**config.mk**
```make
export PLATFORM = asap7
export DESIGN_NAME = hazard_ctrl
export DESIGN_NICKNAME = d
export VERILOG_FILES = /design/src/rtl/hazard_pkg.sv /design/src/rtl/rs_use_dec.sv /design/src/rtl/hazard_ctrl.sv
export SDC_FILE = /design/constraint.sdc
export NUM_CORES = 1
export LEC_CHECK = 0
export ABC_AREA = 0
export BUFFER_PORTS_ARGS = -buffer_cell BUFx2_ASAP7_75t_R
export CAP_MARGIN = 20
export CORE_MARGIN = 1.2
export CORE_UTILIZATION = 55
export CORNER = TC
export CTS_CLUSTER_DIAMETER = 50
export DETAILED_ROUTE_END_ITERATION = 8
export PLACE_DENSITY = 0.78
export SYNTH_ARGS = -nofsm -noshare
export SYNTH_HDL_FRONTEND = slang
export SYNTH_HIERARCHICAL = 1
export SYNTH_MINIMUM_KEEP_SIZE = 0
export SYNTH_SLANG_ARGS = --single-unit
```
**constraint.sdc**
```tcl
# times in ps, capacitances in fF
create_clock -name clk -period 330 [get_ports clk]
set_input_delay 16.5 -clock clk [delete_from_list [all_inputs] [get_ports clk]]
set_output_delay 16.5 -clock clk [all_outputs]
set_load 10 [all_outputs]
```
**src/rtl/hazard_pkg.sv**
```systemverilog
// -----------------------------------------------------------------------------
// hazard_pkg
// Shared definitions for the pipeline hazard controller:
//   - RV32 major opcode constants used by the rs-usage decode
//   - writeback-source code that marks a load
//   - fwd_sel_e : EX operand source select (REG / MEM / WB)
//   - shadow_t  : per-stage shadow record {vld, wr, ld, rd, rs1, rs2}
//   - producer_hit / fwd_pick helpers shared by the hazard and forward logic
// Optional feature macro used by the importing RTL: HAZARD_FORWARD_EN
// -----------------------------------------------------------------------------
package hazard_pkg;

    localparam logic [6:0] OP_LUI    = 7'b0110111;
    localparam logic [6:0] OP_AUIPC  = 7'b0010111;
    localparam logic [6:0] OP_JAL    = 7'b1101111;
    localparam logic [6:0] OP_JALR   = 7'b1100111;
    localparam logic [6:0] OP_BRANCH = 7'b1100011;
    localparam logic [6:0] OP_LOAD   = 7'b0000011;
    localparam logic [6:0] OP_STORE  = 7'b0100011;
    localparam logic [6:0] OP_OPIMM  = 7'b0010011;
    localparam logic [6:0] OP_OP     = 7'b0110011;

    // RUDataWrSrc value selecting memory read data, i.e. a load
    localparam logic [1:0] WRSRC_LOAD = 2'b01;

    typedef enum logic [1:0] {
        REG = 2'b00,
        MEM = 2'b01,
        WB  = 2'b10
    } fwd_sel_e;

    typedef struct packed {
        logic       vld;
        logic       wr;
        logic       ld;
        logic [4:0] rd;
        logic [4:0] rs1;
        logic [4:0] rs2;
    } shadow_t;

    // A stage produces a value for rs only if it is a live writer of a
    // non-x0 destination equal to rs.
    function automatic logic producer_hit(input shadow_t p, input logic [4:0] rs);
        return p.vld && p.wr && (p.rd != 5'd0) && (p.rd == rs);
    endfunction

    // MEM is younger than WB, so it wins when both hold the register.
    function automatic fwd_sel_e fwd_pick(input shadow_t mem_p, input shadow_t wb_p,
                                          input logic [4:0] rs);
        fwd_sel_e sel;
        if (producer_hit(mem_p, rs)) begin
            sel = MEM;
        end else if (producer_hit(wb_p, rs)) begin
            sel = WB;
        end else begin
            sel = REG;
        end
        return sel;
    endfunction

endpackage

```
**src/rtl/rs_use_dec.sv**
```systemverilog
// -----------------------------------------------------------------------------
// rs_use_dec
// Combinational register-field decode of the instruction held in decode.
// Ports:
//   inst_i       : 32-bit instruction
//   rs1_o/rs2_o  : source register fields
//   rd_o         : destination register field
//   rs1_used_o   : rs1 is a real operand (not for LUI, AUIPC, JAL)
//   rs2_used_o   : rs2 is a real operand (only R, S and B formats)
// -----------------------------------------------------------------------------
module rs_use_dec
    import hazard_pkg::*;
(
    input  logic [31:0] inst_i,
    output logic [4:0]  rs1_o,
    output logic [4:0]  rs2_o,
    output logic [4:0]  rd_o,
    output logic        rs1_used_o,
    output logic        rs2_used_o
);

    logic [6:0] opcode_s;
    logic       unused_bits_s;

    assign opcode_s = inst_i[6:0];
    assign rs1_o    = inst_i[19:15];
    assign rs2_o    = inst_i[24:20];
    assign rd_o     = inst_i[11:7];

    // funct3/funct7 play no part in hazard detection
    assign unused_bits_s = ^{inst_i[31:25], inst_i[14:12]};

    // Operand usage by major opcode; bits 19:15 / 24:20 are immediates otherwise
    always_comb begin
        rs1_used_o = 1'b1;
        rs2_used_o = 1'b0;
        case (opcode_s)
            OP_LUI, OP_AUIPC, OP_JAL: begin
                rs1_used_o = 1'b0;
                rs2_used_o = 1'b0;
            end
            OP_OP, OP_STORE, OP_BRANCH: begin
                rs1_used_o = 1'b1;
                rs2_used_o = 1'b1;
            end
            default: begin
                rs1_used_o = 1'b1;
                rs2_used_o = 1'b0;
            end
        endcase
    end

endmodule

```
**src/rtl/hazard_ctrl.sv**
```systemverilog
// -----------------------------------------------------------------------------
// hazard_ctrl
// Data/control hazard unit for a 5-stage in-order pipeline. Tracks a shadow
// copy of the EX, MEM and WB instructions, raises stall/flush/bubble and
// selects EX operand forwarding.
// Ports:
//   clk, rst_n      : clock, asynchronous active-low reset
//   inst_de         : instruction in decode
//   RuWr_de         : decode instruction writes a register
//   RUDataWrSrc_de  : writeback source (2'b01 = load)
//   br_taken_ex     : taken branch/jump resolved in EX
//   stall_de        : hold PC and IF/DE
//   flush_de        : clear IF/DE to NOP
//   bubble_ex       : load NOP into DE/EX
//   fwdA_sel/B_sel  : EX operand source (00 RF, 01 MEM, 10 WB)
//   stall_cnt/flush_cnt : saturating event counters (CNT_W bits)
// Build option: define HAZARD_FORWARD_EN to enable forwarding (stall only on
// load-use). Without it, any in-flight writer of a used source stalls decode.
// -----------------------------------------------------------------------------
module hazard_ctrl
    import hazard_pkg::*;
#(
    parameter int CNT_W = 16
) (
    input  logic             clk,
    input  logic             rst_n,
    input  logic [31:0]      inst_de,
    input  logic             RuWr_de,
    input  logic [1:0]       RUDataWrSrc_de,
    input  logic             br_taken_ex,
    output logic             stall_de,
    output logic             flush_de,
    output logic             bubble_ex,
    output logic [1:0]       fwdA_sel,
    output logic [1:0]       fwdB_sel,
    output logic [CNT_W-1:0] stall_cnt,
    output logic [CNT_W-1:0] flush_cnt
);

    logic [4:0] rs1_s, rs2_s, rd_s;
    logic       rs1_used_s, rs2_used_s;

    shadow_t    ex_q, mem_q, wb_q, ex_d;
    logic       hazard_s;
    fwd_sel_e   fwd_a_s, fwd_b_s;
    logic       stall_s, flush_s, bubble_s;
    fwd_sel_e   fwd_a_out_s, fwd_b_out_s;

    logic [CNT_W-1:0] stall_cnt_q, stall_cnt_d;
    logic [CNT_W-1:0] flush_cnt_q, flush_cnt_d;

    rs_use_dec u_rs_use_dec (
        .inst_i     (inst_de),
        .rs1_o      (rs1_s),
        .rs2_o      (rs2_s),
        .rd_o       (rd_s),
        .rs1_used_o (rs1_used_s),
        .rs2_used_o (rs2_used_s)
    );

`ifdef HAZARD_FORWARD_EN
    // Only a load in EX cannot be forwarded in time: stall one cycle
    always_comb begin
        hazard_s = 1'b0;
        if (ex_q.ld && ((rs1_used_s && producer_hit(ex_q, rs1_s)) ||
                        (rs2_used_s && producer_hit(ex_q, rs2_s)))) begin
            hazard_s = 1'b1;
        end else begin
            hazard_s = 1'b0;
        end
    end

    // Operand sources for the instruction currently in EX
    always_comb begin
        fwd_a_s = fwd_pick(mem_q, wb_q, ex_q.rs1);
        fwd_b_s = fwd_pick(mem_q, wb_q, ex_q.rs2);
    end
`else
    // No forwarding: wait until every in-flight producer has left WB
    always_comb begin
        hazard_s = 1'b0;
        if ((rs1_used_s && (producer_hit(ex_q, rs1_s) || producer_hit(mem_q, rs1_s) ||
                            producer_hit(wb_q, rs1_s))) ||
            (rs2_used_s && (producer_hit(ex_q, rs2_s) || producer_hit(mem_q, rs2_s) ||
                            producer_hit(wb_q, rs2_s)))) begin
            hazard_s = 1'b1;
        end else begin
            hazard_s = 1'b0;
        end
    end

    // Operands always come from the register file
    always_comb begin
        fwd_a_s = REG;
        fwd_b_s = REG;
    end
`endif

    // Pipeline control; a taken branch overrides any stall, reset silences all
    always_comb begin
        stall_s     = 1'b0;
        flush_s     = 1'b0;
        bubble_s    = 1'b0;
        fwd_a_out_s = REG;
        fwd_b_out_s = REG;
        if (!rst_n) begin
            stall_s     = 1'b0;
            flush_s     = 1'b0;
            bubble_s    = 1'b0;
            fwd_a_out_s = REG;
            fwd_b_out_s = REG;
        end else if (br_taken_ex) begin
            stall_s     = 1'b0;
            flush_s     = 1'b1;
            bubble_s    = 1'b1;
            fwd_a_out_s = fwd_a_s;
            fwd_b_out_s = fwd_b_s;
        end else begin
            stall_s     = hazard_s;
            flush_s     = 1'b0;
            bubble_s    = hazard_s;
            fwd_a_out_s = fwd_a_s;
            fwd_b_out_s = fwd_b_s;
        end
    end

    // Next EX shadow: the decoded instruction, or an empty slot on stall/bubble
    always_comb begin
        ex_d = '0;
        if (!stall_s && !bubble_s) begin
            ex_d.vld = 1'b1;
            ex_d.wr  = RuWr_de;
            ex_d.ld  = RuWr_de && (RUDataWrSrc_de == WRSRC_LOAD);
            ex_d.rd  = rd_s;
            ex_d.rs1 = rs1_s;
            ex_d.rs2 = rs2_s;
        end else begin
            ex_d = '0;
        end
    end

    // Saturating next-count for both event counters
    always_comb begin
        stall_cnt_d = stall_cnt_q;
        flush_cnt_d = flush_cnt_q;
        if (stall_s && (stall_cnt_q != {CNT_W{1'b1}})) begin
            stall_cnt_d = stall_cnt_q + {{(CNT_W-1){1'b0}}, 1'b1};
        end else begin
            stall_cnt_d = stall_cnt_q;
        end
        if (flush_s && (flush_cnt_q != {CNT_W{1'b1}})) begin
            flush_cnt_d = flush_cnt_q + {{(CNT_W-1){1'b0}}, 1'b1};
        end else begin
            flush_cnt_d = flush_cnt_q;
        end
    end

    // Shadow pipeline advance: DE -> EX -> MEM -> WB every cycle
    always_ff @(posedge clk or negedge rst_n) begin
        if (!rst_n) begin
            ex_q  <= '0;
            mem_q <= '0;
            wb_q  <= '0;
        end else begin
            ex_q  <= ex_d;
            mem_q <= ex_q;
            wb_q  <= mem_q;
        end
    end

    // Event counter registers
    always_ff @(posedge clk or negedge rst_n) begin
        if (!rst_n) begin
            stall_cnt_q <= {CNT_W{1'b0}};
            flush_cnt_q <= {CNT_W{1'b0}};
        end else begin
            stall_cnt_q <= stall_cnt_d;
            flush_cnt_q <= flush_cnt_d;
        end
    end

    assign stall_de  = stall_s;
    assign flush_de  = flush_s;
    assign bubble_ex = bubble_s;
    assign fwdA_sel  = fwd_a_out_s;
    assign fwdB_sel  = fwd_b_out_s;
    assign stall_cnt = stall_cnt_q;
    assign flush_cnt = flush_cnt_q;

endmodule

```
Yosys cells after proc, flatten, opt, wreduce, memory -nomap -nowiden
Index checks and enable logic that the tools add are counted.
Storage, ports and cells
  bits in latches: 0
  output and inout bits: 39
  memories: 0
  RAM bits: 0
  logic and storage cells: 68
  register bits after elaboration: 53
  ROM bits: 0
  input bits: 38
Operators by class
  shift-type cells: 0
  reductions and logical operators: 30
  multiply operators: 0
  order comparisons: 0
  add/sub/neg operators: 2
  divide/modulo/power cells: 0
  eq/ne operators: 15
  mux-type cells: 10
  bitwise operators: 0
Operators by type and width (count)
  adder 16 x 1 -> 16 bit (second input constant): 2
  != test 16 bit (second input constant): 2
  == test 5 bit: 6
  == test 7 x 6 -> 1 bit (second input constant): 3
  logical AND 1 bit: 18
  two-way mux 18 bit: 1
  nonzero test 5 bit: 3
  == test 7 bit (second input constant): 2
  two-way mux 1 bit: 9
  == test 7 x 5 -> 1 bit (second input constant): 1
  OR reduction 3 bit: 2
  logical OR 1 bit: 5
  == test 2 x 1 -> 1 bit (second input constant): 1
  zero test 1 bit: 2

Longest topological paths before layout
Gate-level depths: netlist of the first run.
  word-level depth: 13
  gate-level depth with buffers: 8
  depth with buffers taken out: 8

By module
The synthesis of the first run kept the hierarchy.
By module, submodules not included
  hazard_ctrl: area an instance 41.130 um^2, seq. area each 20.091 um^2, times used 1, cells each 257
  rs_use_dec: area an instance 1.910 um^2, seq. area each 0.000 um^2, times used 1, cells each 25

Least setup slack after synthesis of the first run
OpenSTA, ideal clock, no wires.
  path kind: reg-to-reg
  start point: register flush_cnt_q[3], in the netlist flush_cnt[3]
  end point: register flush_cnt_q[10], in the netlist flush_cnt[10]
  stages on the path, launching flop included: 8
  path buffers: 0
  period minus slack after synthesis: 315.3 ps
  library setup time: 26.2 ps
  data required time: 303.8 ps
  arrival time: 289.1 ps
  path slack: 14.7 ps
  cell sequence: DFFASRHQNx1 -> OR5x1 -> OR4x2 -> NOR3x1 -> OR4x2 -> OR3x2 -> OR3x1 -> XNOR2x1
Between the ends
  cells in the longest elaborated chain, start to end: 2
  elaborated cells on any way between the ends: 3
  classes of those cells: add/sub (1); eq/ne (1); reduce/logical (1)
Ends and longest elaborated chain
  start: declaration: line hazard_ctrl.sv:50  | logic [CNT_W-1:0] flush_cnt_q, flush_cnt_d;
  start signal: assignment: line hazard_ctrl.sv:175  | flush_cnt_q <= {CNT_W{1'b0}};
  start signal: assignment: line hazard_ctrl.sv:178  | flush_cnt_q <= flush_cnt_d;
  parallel branches: the longest is 2 deep, another holds adder 16 x 1 -> 16 bit
Several ways; the timed one is not identified.
A chain may end at the register's enable or synchronous reset.

Worst setup path after layout of the first run
  start point: register mem_q[10] (netlist bit)
  end point: output port bubble_ex
Between the ends
  cells in the longest elaborated chain, start to end: 10
  elaborated cells on any way between the ends: 16
  classes of those cells: eq/ne (2); mux (3); reduce/logical (11)
Ends and longest elaborated chain
  start: declaration: line hazard_ctrl.sv:43  | shadow_t ex_q, mem_q, wb_q, ex_d;
  start signal: assignment: line hazard_ctrl.sv:166  | mem_q <= ex_q;
  nonzero test 5 bit: line hazard_pkg.sv:44  | return p.vld && p.wr && (p.rd != 5'd0) && (p.rd == rs);
  logical AND 1 bit (2 in a row): line hazard_pkg.sv:44
  logical OR 1 bit (on tied branches) (2 in a row): line hazard_ctrl.sv:82, hazard_ctrl.sv:84
  logical AND 1 bit (on tied branches): line hazard_ctrl.sv:82, hazard_ctrl.sv:84
  logical OR 1 bit (*): line hazard_ctrl.sv:83  | producer_hit(wb_q, rs1_s))) ||
  two-way mux 1 bit (*): line hazard_ctrl.sv:82  | if ((rs1_used_s && (producer_hit(ex_q, rs1_s) || producer_hit(mem_q, rs1_s) ||
  two-way mux 1 bit (*): line hazard_ctrl.sv:112  | end else if (br_taken_ex) begin
  two-way mux 1 bit (*): line hazard_ctrl.sv:106  | if (!rst_n) begin
  end: declaration: line hazard_ctrl.sv:33  | output logic bubble_ex,
Every way passes the cells marked *; elsewhere a longest branch is shown, timed or not.

==> results of run 1 <==
## synth_stat cells (all sizes together)
master	n
INV	56
XOR2	30
AND4	8
NOR2	12
TIELO	1
OR2	2
AO211	2
AOI21	1
OA21	5
OAI21	5
TIEHI	1
NAND2	5
AOI22	2
BUF	19
AOI211	3
OR4	7
OR3	9
OA211	1
OR5	3
AND3	8
AND5	6
XNOR2	22
AND2	13
DFFASRHQN	53
AO21	7
NOR3	1
## cells by family (layout without fill, tap and decap cells)
kind of cell | after synthesis | count (layout) | synth area share (%)
buffers and inverters | 75 | 170 | 8.98
and+or+nand+nor | 74 | 75 | 16.9
DFF | 53 | 53 | 46.7
xor gates and xnor gates | 52 | 52 | 19.7
AOI/OAI and AO/OA | 26 | 26 | 7.49
other | 2 | 57 | 0.203
## registers in the layout, summed over array words and instances (netlist names)
name,cells
wb_q,7
ex_q,7
flush_cnt,16
mem_q,7
stall_cnt,16
## final cells by class
class / count / area [um2] / share of cell area (%)
Tap cell: 64 / 1.87 / 3.35
Clock buffer: 8 / 0.583 / 1.05
Multi-Input combinational cell: 153 / 19.9 / 35.7
Sequential cell: 53 / 20.1 / 36.1
Inverter: 56 / 2.48 / 4.45
Tie cell: 57 / 2.49 / 4.48
Timing Repair Buffer: 106 / 8.31 / 14.9
## critical path, cell delays in order, from the launching register on
cell and delay, ps:
DFFASRHQNx1_ASAP7_75t_R 78, BUFx3_ASAP7_75t_R 27, AND4x1_ASAP7_75t_R 33, AOI211x1_ASAP7_75t_R 26, NAND2x1_ASAP7_75t_R 26, AO21x1_ASAP7_75t_R 23
NAND2x1_ASAP7_75t_R 13, OAI21x1_ASAP7_75t_R 16, INVx1_ASAP7_75t_R 13, BUFx6f_ASAP7_75t_R 24
## routing by layer
layer | up-vias | track usage [%] | part of all wire, %
M4 | 35 | 3.11 | 13
M7 | - | 0 | 0
M2 | 1560 | 17.2 | 33
M3 | 217 | 16.1 | 49
M5 | 0 | 2.63 | 4.7
M6 | 0 | 0 | 0
M1 | 1104 | - | -
## timing repair
| action | CTS | global route |
|---|---|---|
| gates cloned | 0 | 1 |
| setup endpoints to repair | 2 | 13 |
| endpoints found under the hold margin | 60 | 1 |
| gates resized for setup | 9 | 4 |
| hold buffers | 15 | 1 |
| setup buffers | 4 | 4 |
| pin swaps | 15 | 22 |
## power by group through the flow
stage | logic (W) | clock network (W) | registers [W]
detailed placement | 0.000244 | 0 | 0.000219
global placement | 0.000243 | 0 | 0.000218
global route | 0.000261 | 0.0000850 | 0.000215
floorplan | 0.000176 | 0 | 0.000223
finish | 0.000252 | 0.0000799 | 0.000212
CTS | 0.000251 | 0.0000808 | 0.000213
## stage by stage
step                      hold slack, ps  total power, W  setup TNS (ps)
final                               4.14        0.000544            -101
after global routing               0.498        0.000561            -208
after CTS                           3.54        0.000544           -77.9
after detailed placement            40.2        0.000463               0
after global placement              40.2        0.000460               0
after floorplan                    -4.66        0.000400               0
## worst paths after layout
| check | endpoint | slack [ps] | cells past startpoint |
|---|---|---|---|
| setup / recovery | bubble_ex | -25 | 9 |
| hold / removal | stall_cnt[6] | 4 | 3 |
| setup reg to reg | stall_cnt[13] | -13 | 8 |
| max in group asynchronous | mem_q[13] | 286 | 3 |
| min in group clk | ex_q[17] | 5 | 4 |
| hold reg to reg | mem_q[17] | 46 | 1 |
==> summary.md, run 1 <==
The finished cells cover 55.7 um2. The via count normalized by instance count is 5.87. The floorplan step set the die height to 11.2 um. Leaving out fill and tap cells, the most frequent cell in the layout is BUFx2_ASAP7_75t_R.

The run gives 5 as the number of buffers created by CTS. Setup repair after global routing could not meet its margin everywhere. The synthesized netlist cell count is 282. The tools report the die outline area as 126 um2. The clock network is responsible for 14.7% of the overall power. The H-tree was split into 2 levels. The upper clock frequency limit was 2.82 GHz. The flow ran to the end, but the final reports show violations. The top cell types in the final layout, fill and taps aside, are BUFx2_ASAP7_75t_R, INVx1_ASAP7_75t_R, DFFASRHQNx1_ASAP7_75t_R, TIEHIx1_ASAP7_75t_R. The tools report the via count as 2916. STA classifies the critical path endpoint as an output pin.

Compared with the post-synthesis result, the final layout area differs by 29.4%. After synthesis, the cell types taking the most area are DFFASRHQNx1_ASAP7_75t_R, XOR2x2_ASAP7_75t_R, INVx1_ASAP7_75t_R, XNOR2x1_ASAP7_75t_R, XNOR2x2_ASAP7_75t_R. The global-route usage over all layers was 7.96%; the antenna cell count was 0. The detail route stage leaves a number of antenna-violating nets equal to 0. VDD sags by at most 3.62 mV. Beginning of the critical path: mem_q[10]. Summed over its instances, the top area cell type makes up 46.7% of the synthesized netlist area.

The critical path in this run is classified as reg -> out. The startpoint identified for the worst register-to-register timing path is mem_q[14]. The cell type with the highest aggregate area in the netlist is DFFASRHQNx1_ASAP7_75t_R. The last weighted congestion value of the routability-driven placer was 0.606. The worst setup path is launched from a flip-flop. Cells fill 73.3% of the core in the end.

The placed instances occupy a cell area of 52.3 um2. The post-synthesis average cell area works out to 0.153 um2. After detailed routing, the average wire length per cell comes to 1.59 um.

For the worst setup path, the data arrival time is 338 ps. The internal power of the cells totals 0.000311 W. For this design the ratio of total power to cell area is 9770 nW/um2.

The logs give 53 for the number of clock sinks and 46.3% for the proportion of power drawn by combinational gates. For the total M3 wirelength after detailed routing, the log shows 388 um. During synthesis, Yosys emitted a total of 33 warnings.

The logs give 314 ps for the required time of the worst setup path and 0 for the final hold violation count. Remaining global-route overflow: 0. The ratio of cells with drive above 1 in the final layout is 44.1%.

The worst-case clock skew came out at 6.18 ps. After detailed routing, the number of remaining DRC violations is 0. The minimum period implied by the final worst setup slack was 355 ps. The post-placement worst setup slack is 6.56 ps. For this block, the initial DRC count from the detailed router was 47. The total half-perimeter wirelength after legalization and detailed placement was 611 um. The logs give 32 for the number of rows in the core area and 56.6% for the initial standard-cell utilization of the core.

In this run the worst hold path is classified as in -> async. The filler cells instantiated in the layout total 378. The later-pin clock latency in the skew report was 58 ps; the switching power was 0.000233 W. Setup violations remaining at the end of the flow were counted as 11.

For this design the static power due to leakage is 42.0 nW. Max-cap violations in this run came to 0. The clock slew at the register clock pins of the worst setup and hold paths is 44 ps. For the portion of the post-synthesis area used by sequential elements, the log shows 46.7%.

Once placement completed, the tool counted placed cells totaling 465. The run gives 1.30 mm as the wire length of the first global-routing pass. Least setup slack across all paths after layout: -24.6 ps. Final critical-path share of the clock period: 107%. Synthesis instantiated 33 different standard cells from the library.

For the pin with the worst max-slew slack, the measured transition is 115 ps. The via count of the first global-routing pass is 2831, and the proportion of total power due to net switching is 42.8%. Entering global routing, the biggest net connects 39 pins. The maximum number of buffers from clock root to sink is 2. During I/O placement, the number of pins put on the boundary was 77. The detailed-router iteration count before antenna repair is 4, and the M4 layer wire length in the routed design is 102 um.

In this run the worst path has a maximum fanout of 3. The core region is 76.0 um2. Buffers placed on the I/O ports in this run total 60.

Summing every instance area after synthesis gives 43.0 um2. The checks that failed: negative setup slack. The net total in the final layout came out at 470. The count of placed standard cells in the final layout, fillers left out was 497; the number of max-slew violations in the final report was 0. TritonCTS built the clock tree. Wires add up to 791 um. Headroom to the max-slew limit came out at 64.1%. The die boundary width is 11.2 um, and the sequential group share of total power is 39.0%.

The wire length the detailed router placed on M2 came out at 262 um. The tree is rooted in a BUFx2_ASAP7_75t_R. Synthesis inferred 53 register bits.
Power figures use the tool's default switching activity.
==> inputs of run 2 (changes only) <==
--- a/config.mk
+++ b/config.mk
@@ -7,13 +7,13 @@
 export LEC_CHECK = 0
 export ABC_AREA = 0
 export BUFFER_PORTS_ARGS = -buffer_cell BUFx2_ASAP7_75t_R
-export CAP_MARGIN = 20
 export CORE_MARGIN = 1.2
-export CORE_UTILIZATION = 55
+export CORE_UTILIZATION = 56
 export CORNER = TC
+export CTS_BUF_LIST = BUFx4_ASAP7_75t_R BUFx8_ASAP7_75t_R
 export CTS_CLUSTER_DIAMETER = 50
 export DETAILED_ROUTE_END_ITERATION = 8
-export PLACE_DENSITY = 0.78
+export PLACE_DENSITY = 0.79
 export SYNTH_ARGS = -nofsm -noshare
 export SYNTH_HDL_FRONTEND = slang
 export SYNTH_HIERARCHICAL = 1
==> run 2 against run 1 <==
The run ends with negative hold slack, negative setup slack unresolved. Die area shrank 1.4%. Critical path type unchanged. Fmax is 1.1% lower. Critical endpoint unchanged. Via count stayed put. Global-route usage up 0.16 points. Highest routed layer unchanged.
==> summary.md, run 2 (synthesized netlist as in run 1, its figures left out) <==
The logs give 59.1% (+2.6 points) for the initial standard-cell utilization of the core and 30 (-23%) for the largest net degree at the start of global routing. The run gives -12 ps (about the same) as the slack of the worst reg-to-reg path. The tools report the cell leakage power as 43.9 nW (+4.6%).

Ratio of cells with drive above 1 in the final layout: 45.8% (+1.7 points). The checks that failed: negative hold slack, negative setup slack. For the detailed router's first-iteration violation count, the log shows 38 (-19%). The post-placement worst setup slack was 6.45 ps (-0.108 ps). The final critical-path share of the clock period works out to 109% (+1.2 points). The layout-stage area growth over the synthesis result came out at 32.2%.

For the worst hold slack after final layout, the log shows -2.28 ps (-6.42 ps). The type of the worst setup path is reg -> out. The detailed-router iteration count before antenna repair was 3 (-1). The tools report the worst-case clock skew as 4.27 ps (-1.91 ps). The endpoint class of the critical path was an output pin.

Setup repair after global routing could not meet its margin everywhere. The worst hold path belongs to the class in -> async. The average wire per cell in the routed design came out at 1.65 um (+3.8%). The tools report the die outline area as 125 um2 (-1.4%). The largest voltage drop on the vdd net was 3.63 mV (+0.20%).

The leading cell type in the layout, fill and taps excluded was BUFx2_ASAP7_75t_R. Number of setup violations in the final report: 12 (+1). The type of element launching the critical path is a flip-flop. For the maximum number of buffers from clock root to sink, the log shows 2 (unchanged). The startpoint identified for the worst register-to-register timing path is ex_q[12].

Overall die height: 11.2 um (-0.71%). For the overall routed net length, the log shows 824 um (+4.2%). The number of I/O pins was 77 (unchanged); the net total in the final layout was 474 (+0.85%). The final hold violation count is 5 (+5), and the clock slew at the register clock pins of the worst setup and hold paths is 29 ps (-16 ps).

The die boundary width works out to 11.2 um (-0.71%). The slew at the pin closest to its max-slew limit works out to 88.9 ps (-26.1 ps). For the last weighted congestion value of the routability-driven placer, the log shows 0.564 (-6.8%). The count of nets left with antenna violations after detail routing came out at 0 (unchanged). The minimum period implied by the final worst setup slack was 358 ps (+3.87 ps); the total power divided by cell area was 9940 nW/um2 (+1.8%). The M4 layer wire length in the routed design came out at 88 um (-14%). The required time of the worst setup path was 314 ps (about the same); the cell depth of the worst flop-to-flop path was 9 (+1). The run finished, with violations left.

The number of rows in the core area is 31 (-3.1%), and the relative slew slack is 72.2% (+8.2 points). The number of levels in the clock H-tree was 2 (unchanged). Core footprint: 72.8 um2 (-4.3%). The library cells used most frequently in the layout, excluding fill and tap cells, are BUFx2_ASAP7_75t_R, INVx1_ASAP7_75t_R, DFFASRHQNx1_ASAP7_75t_R, TIEHIx1_ASAP7_75t_R, BUFx3_ASAP7_75t_R. Remaining global-route overflow: 0 (unchanged). The top fanout value on the critical path is 3 (unchanged).

The global-route usage over all layers is 8.12% (+0.16 points), and the total M3 wirelength after detailed routing is 416 um (+7.2%). The wire length of the first global-routing pass was 1.32 mm (+1.2%); the later-pin clock latency in the skew report was 58 ps (about the same). The tools report the library cell used as clock root buffer as BUFx4_ASAP7_75t_R. The number of clock sinks was 53 (unchanged); the layout filler cell count was 338 (-11%). The run gives 0 (unchanged) as the max-cap violation count. The count of placed standard cells in the final layout, fillers left out is 499 (+0.40%). The number of input and output port buffers inserted is 60 (unchanged), and the via count normalized by instance count is 5.84 (-0.40%).

The number of buffers created by CTS was 5 (unchanged). The upper clock frequency limit was 2.79 GHz (-1.1%). For the via count of the first global-routing pass, the log shows 2916 (+3.0%). The run gives 52.3 um2 (-0.11%) as the total placed instance area. In this run the critical register-to-register path is captured at stall_cnt[7]. The number of max-slew violations in the final report came out at 0 (unchanged). TritonCTS built the clock tree. The least setup slack across all paths after layout came out at -28.4 ps (-3.87 ps). The data arrival at the endpoint of the critical path came out at 342 ps (+4 ps). The total instance count after detailed placement was 463 (-0.43%); the via count was 2916 (unchanged). The tools report the antenna cell count as 0 (unchanged).

The wire length the detailed router placed on M2 is 279 um (+6.5%). The logs give -132 ps (-30.6 ps) for the accumulated negative setup slack and 621 um (+1.6%) for the total half-perimeter wirelength after legalization and detailed placement. The final instance area is 56.9 um2 (+2.1%). Final routed DRC violation total: 0 (unchanged).
-- run 2: worst max path at each step --
stage	endpoint	startpoint	slack, ps	cells after the start
2_1_floorplan	flush_cnt[10]	flush_cnt[3]	15	7
3_3_place_gp	stall_cnt[13]	ex_q[14]	10	7
3_5_place_dp	flush_cnt[10]	flush_cnt[4]	6	7
4_1_cts	bubble_ex	mem_q[11]	-25	8
5_1_grt	bubble_ex	ex_q[10]	-41	9
6_report	bubble_ex	ex_q[10]	-28	9
-- run 2: critical path, cell delays in order, from the launching register on --
cell and delay [ps]:
DFFASRHQNx1_ASAP7_75t_R 74, BUFx3_ASAP7_75t_R 26, AND4x1_ASAP7_75t_R 31, AOI211x1_ASAP7_75t_R 31, AOI22x1_ASAP7_75t_R 28, AO21x1_ASAP7_75t_R 24, NAND2x1_ASAP7_75t_R 14, OAI21x1_ASAP7_75t_R 16
INVx1_ASAP7_75t_R 15, BUFx6f_ASAP7_75t_R 24
-- run 2: where the power goes --
part,total (W),switching [W],internal (W),leakage (nW)
clock network,0.0000924,0.0000578,0.0000346,0.819
logic,0.000261,0.000160,0.000101,33.6
registers,0.000212,0.0000206,0.000191,9.51
-- run 2: timing repair --
item	in CTS	in global routing
setup buffers	5	9
hold endpoints to repair	60	0
pin swaps	14	19
cloned	0	0
gates resized for setup	9	11
hold buffers	14	0
setup endpoints to repair	2	15
-- run 2: metrics by stage --
step / total power [W] / utilization, %
global route: 0.000583 / 78.2
CTS: 0.000561 / 75.7
finish: 0.000566 / 78.2
global placement: 0.000463 / 71.8
detailed placement: 0.000466 / 71.8
floorplan: 0.000400 / -
-- run 2: layer usage --
| metal | track usage, % | share of wire [%] |
|---|---|---|
| M5 | 2.88 | 5.0 |
| M3 | 16.7 | 50 |
| M2 | 17.2 | 34 |
| M4 | 2.94 | 11 |
| M7 | 0 | 0 |
| M6 | 0 | 0 |
-- run 2: final cells by class --
| cell class | count | area, um2 | share of cell area (%) |
|---|---|---|---|
| multi-input cells | 152 | 20.4 | 35.9 |
| inverters | 56 | 2.48 | 4.36 |
| repair buffers | 111 | 8.89 | 15.6 |
| clock inverters | 2 | 0.117 | 0.205 |
| flip-flops and latches | 53 | 20.1 | 35.3 |
| well taps | 62 | 1.81 | 3.18 |
| clock buffers | 6 | 0.612 | 1.08 |
| tie cells | 57 | 2.49 | 4.38 |
==> inputs of run 3 (changes only) <==
--- a/config.mk
+++ b/config.mk
@@ -14,8 +14,7 @@
 export CTS_CLUSTER_DIAMETER = 50
 export DETAILED_ROUTE_END_ITERATION = 8
 export PLACE_DENSITY = 0.79
+export REMOVE_ABC_BUFFERS = 1
 export SYNTH_ARGS = -nofsm -noshare
 export SYNTH_HDL_FRONTEND = slang
-export SYNTH_HIERARCHICAL = 1
-export SYNTH_MINIMUM_KEEP_SIZE = 0
 export SYNTH_SLANG_ARGS = --single-unit
==> constraint.sdc (replaced) <==
# times in ps, capacitances in fF
create_clock -name clk -period 330 [get_ports clk]
set_input_delay 33 -clock clk [delete_from_list [all_inputs] [get_ports clk]]
set_output_delay 33 -clock clk [all_outputs]
set_load 10 [all_outputs]
==> run 3 against run 2 <==
The run ends with negative setup slack unresolved. Clock-buffer cell count is the same. Non-clock buffer count grew 6. Sequential power shrank 8%. Critical endpoint unchanged.
==> summary.md, run 3 <==
The run gives 0 (unchanged) as the remaining global-route overflow. The cell type with the highest aggregate area in the netlist was DFFASRHQNx1_ASAP7_75t_R. The post-placement worst setup slack was -13.2 ps (-19.6 ps); the sequential group share of total power was 38.5% (+1.0 points).

The run gives 4 (+1) as the detailed-router iteration count before antenna repair. Ranked by instance count, the synthesized netlist is headed by INVx1_ASAP7_75t_R, DFFASRHQNx1_ASAP7_75t_R, XOR2x2_ASAP7_75t_R, AND2x2_ASAP7_75t_R, XNOR2x2_ASAP7_75t_R. The largest voltage drop on the vdd net was 3.69 mV (+1.5%); the number of buffers created by CTS was 5 (unchanged). The area growth from synthesis to layout is 34.0%. The number of levels in the clock H-tree was 2 (unchanged).

Cell leakage power: 45.5 nW (+3.5%). The number of clock sinks is 53 (unchanged), and the top fanout value on the critical path is 4 (+1). In the post-synthesis netlist, the biggest area contributors are DFFASRHQNx1_ASAP7_75t_R, XOR2x2_ASAP7_75t_R, INVx1_ASAP7_75t_R, XNOR2x2_ASAP7_75t_R, XNOR2x1_ASAP7_75t_R. The fraction of post-synthesis cell area in the top cell type by area was 47.5% (+0.84 points). The library cell used as clock root buffer is BUFx4_ASAP7_75t_R. The portion of the post-synthesis area used by sequential elements was 47.5% (+0.84 points).

The accumulated negative setup slack was -96.6 ps (+35.5 ps). The number of I/O pins is 77 (unchanged). The worst-case clock skew came out at 4.67 ps (+0.395 ps). The overall routed net length came out at 845 um (+2.5%). The most used flip-flop cell after synthesis was DFFASRHQNx1_ASAP7_75t_R.

The tools report the switching power as 0.000205 W (-14%). The clock slew at the register clock pins of the worst setup and hold paths is 27 ps (about the same), and the number of synthesized register bits is 53 (unchanged). Later-pin clock latency in the skew report: 58 ps (about the same). The run finished, with violations left.

In the post-synthesis netlist, the cell with the most instances is INVx1_ASAP7_75t_R. The layout filler cell count is 363 (+7.4%). The total instance count after detailed placement was 487 (+5.2%); the ratio of cells with drive above 1 in the final layout was 44.9% (-0.86 points).

The number of synthesis warnings was 1 (-97%). The slew at the pin closest to its max-slew limit was 66.1 ps (-22.9 ps); the data arrival at the endpoint of the critical path was 341 ps (about the same). The core footprint came out at 72.3 um2 (-0.62%). The overall die height was 11.1 um (-0.69%); the detailed router's first-iteration violation count was 66 (+74%).

The total chip power is 0.000506 W (-11%). The tools report the largest net degree at the start of global routing as 22 (-27%). The maximum number of buffers from clock root to sink was 2 (unchanged).

The final reports fail on negative setup slack. The netlist area before placement came out at 42.3 um2 (-1.8%). The wire length of the first global-routing pass is 1.38 mm (+4.6%), and the max-cap violation count is 0 (unchanged). The via count normalized by instance count works out to 5.98 (+2.3%).

Class of the tightest hold or removal check: in -> async. The run gives 0 (unchanged) as the antenna cell count. The proportion of power drawn by combinational gates was 43.3% (-2.9 points); the final hold violation count was 0 (-5).

The tools report the count of nets left with antenna violations after detail routing as 0 (unchanged). The count of placed standard cells in the final layout, fillers left out was 514 (+3.0%). The die outline area was 123 um2 (-1.4%); the cell depth of the worst flop-to-flop path was 7 (-2). Leaving out fill and tap cells, the most frequent cell in the layout is BUFx2_ASAP7_75t_R.

The library cells used most frequently in the layout, excluding fill and tap cells, are BUFx2_ASAP7_75t_R, INVx1_ASAP7_75t_R, DFFASRHQNx1_ASAP7_75t_R, TIEHIx1_ASAP7_75t_R, BUFx3_ASAP7_75t_R. The die boundary width was 11.1 um (-0.69%). Setup repair after global routing could not meet its margin everywhere. The number of max-slew violations in the final report was 0 (unchanged); the utilization of the core after routing was 78.3% (+0.17 points). The slack of the worst reg-to-reg path came out at -6 ps (+6 ps).

The critical path in this run is classified as reg -> out. The proportion of total power due to net switching came out at 40.5% (-1.7 points). The number of rows in the core area came out at 31 (unchanged). TritonCTS built the clock tree.

Synthesized netlist cell count: 277 (-1.8%). The tools report the number of setup violations in the final report as 7 (-5). The share of synthesized flip-flops with an asynchronous set or reset was 100% (unchanged); the via count of the first global-routing pass was 3048 (+4.5%).

Type of element launching the critical path: a flip-flop. The tools report the relative slew slack as 79.3% (+7.1 points). Total power divided by cell area: 8920 nW/um2 (-10%). The run gives 297 ps (-17 ps) as the required time of the worst setup path. The final routed DRC violation total is 0 (unchanged), and the least setup slack across all paths after layout is -43.7 ps (-15.3 ps).

The upper clock frequency limit is 2.68 GHz (-4.1%), and the clock network fraction of design power is 18.2% (+1.9 points). The tools report the total half-perimeter wirelength after legalization and detailed placement as 664 um (+7.0%). The worst register-to-register path ends at flush_cnt[6].

The net total in the final layout is 489 (+3.2%). The final critical-path share of the clock period came out at 113% (+4.6 points). The tools report the global-route usage over all layers as 8.61% (+0.49 points). The via count came out at 3074 (+5.4%).

The initial standard-cell utilization of the core was 58.5% (-0.68 points). The startpoint of the lowest-slack register-to-register path was flush_cnt[10]. The worst setup path is captured at an output pin. The post-synthesis average cell area is 0.153 um2 (about the same), and the number of input and output port buffers inserted is 60 (unchanged).

The last weighted congestion value of the routability-driven placer was 0.606 (+7.4%). Distinct cell type count after synthesis: 35 (+6.1%). For the cell-internal power, the log shows 0.000301 W (-8.0%).

The average wire per cell in the routed design is 1.64 um (-0.44%). The minimum period implied by the final worst setup slack came out at 374 ps (+15.3 ps).
run 3: cells by family after synthesis:
| group | synth area share (%) |
|---|---|
| AND/OR/NAND/NOR | 18.8 |
| buffers and inverters | 7.17 |
| flip-flops | 47.5 |
| XOR/XNOR | 17.8 |
| AO/OA/AOI/OAI | 8.52 |
| other | 0.207 |
run 3: area by class of cell:
type | count | area (um2) | share of cell area, %
tie cells | 57 | 2.49 | 4.40
multi-input cells | 158 | 19.5 | 34.4
repair buffers | 117 | 9.45 | 16.7
inverters | 59 | 2.58 | 4.55
flip-flops and latches | 53 | 20.1 | 35.5
clock buffers | 6 | 0.612 | 1.08
well taps | 62 | 1.81 | 3.19
clock inverters | 2 | 0.117 | 0.206
run 3: what timing repair did:
action / 4_1_cts / 5_1_grt
hold buffers: 8 / 0
gates resized for setup: 11 / 3
setup endpoints to repair: 18 / 18
setup buffers: 6 / 4
pin swaps: 22 / 10
endpoints found under the hold margin: 22 / 0
gates cloned: 0 / 1
run 3: metal layers:
metal	vias up	global-route usage [%]	share of wire, %	routed length [um]
M4	37	3.04	10	88
M7	-	0	0	0
M2	1680	17.9	33	281
M6	0	0	0	0
M5	0	2.06	3.7	31
M1	1163	-	-	-
M3	194	18.7	52	443
run 3: worst max-delay path by stage:
stage | cells after the start | endpoint | from
floorplan | 7 | flush_cnt[6] | flush_cnt[11]
global placement | 7 | flush_cnt[6] | flush_cnt[2]
detailed placement | 7 | flush_cnt[6] | flush_cnt[2]
CTS | 8 | bubble_ex | ex_q[12]
global route | 9 | bubble_ex | mem_q[10]
finish | 8 | bubble_ex | mem_q[10]
run 3: power by group through the flow:
stage	Combinational, W	Sequential (W)	Clock (W)
global placement	0.000208	0.000199	0
global route	0.000227	0.000197	0.0000980
finish	0.000219	0.000195	0.0000918
CTS	0.000216	0.000195	0.0000928
detailed placement	0.000210	0.000199	0
floorplan	0.000142	0.000204	0
run 3: through the flow:
step,area (um2),hold slack [ps]
after floorplan,44.2,11.8
after global placement,53.8,30.5
after detailed placement,53.8,30.2
after CTS,56.1,4.26
after global routing,56.7,2.27
final,56.7,2.72
run 3: worst max-delay path, cell delays in order, from the launching register on:
cell and delay, ps:
DFFASRHQNx1_ASAP7_75t_R 74, AND4x1_ASAP7_75t_R 40, AOI211x1_ASAP7_75t_R 24, AO22x2_ASAP7_75t_R 35
OA21x2_ASAP7_75t_R 24, AO21x2_ASAP7_75t_R 30, OAI21x1_ASAP7_75t_R 17, INVx1_ASAP7_75t_R 13
BUFx6f_ASAP7_75t_R 24
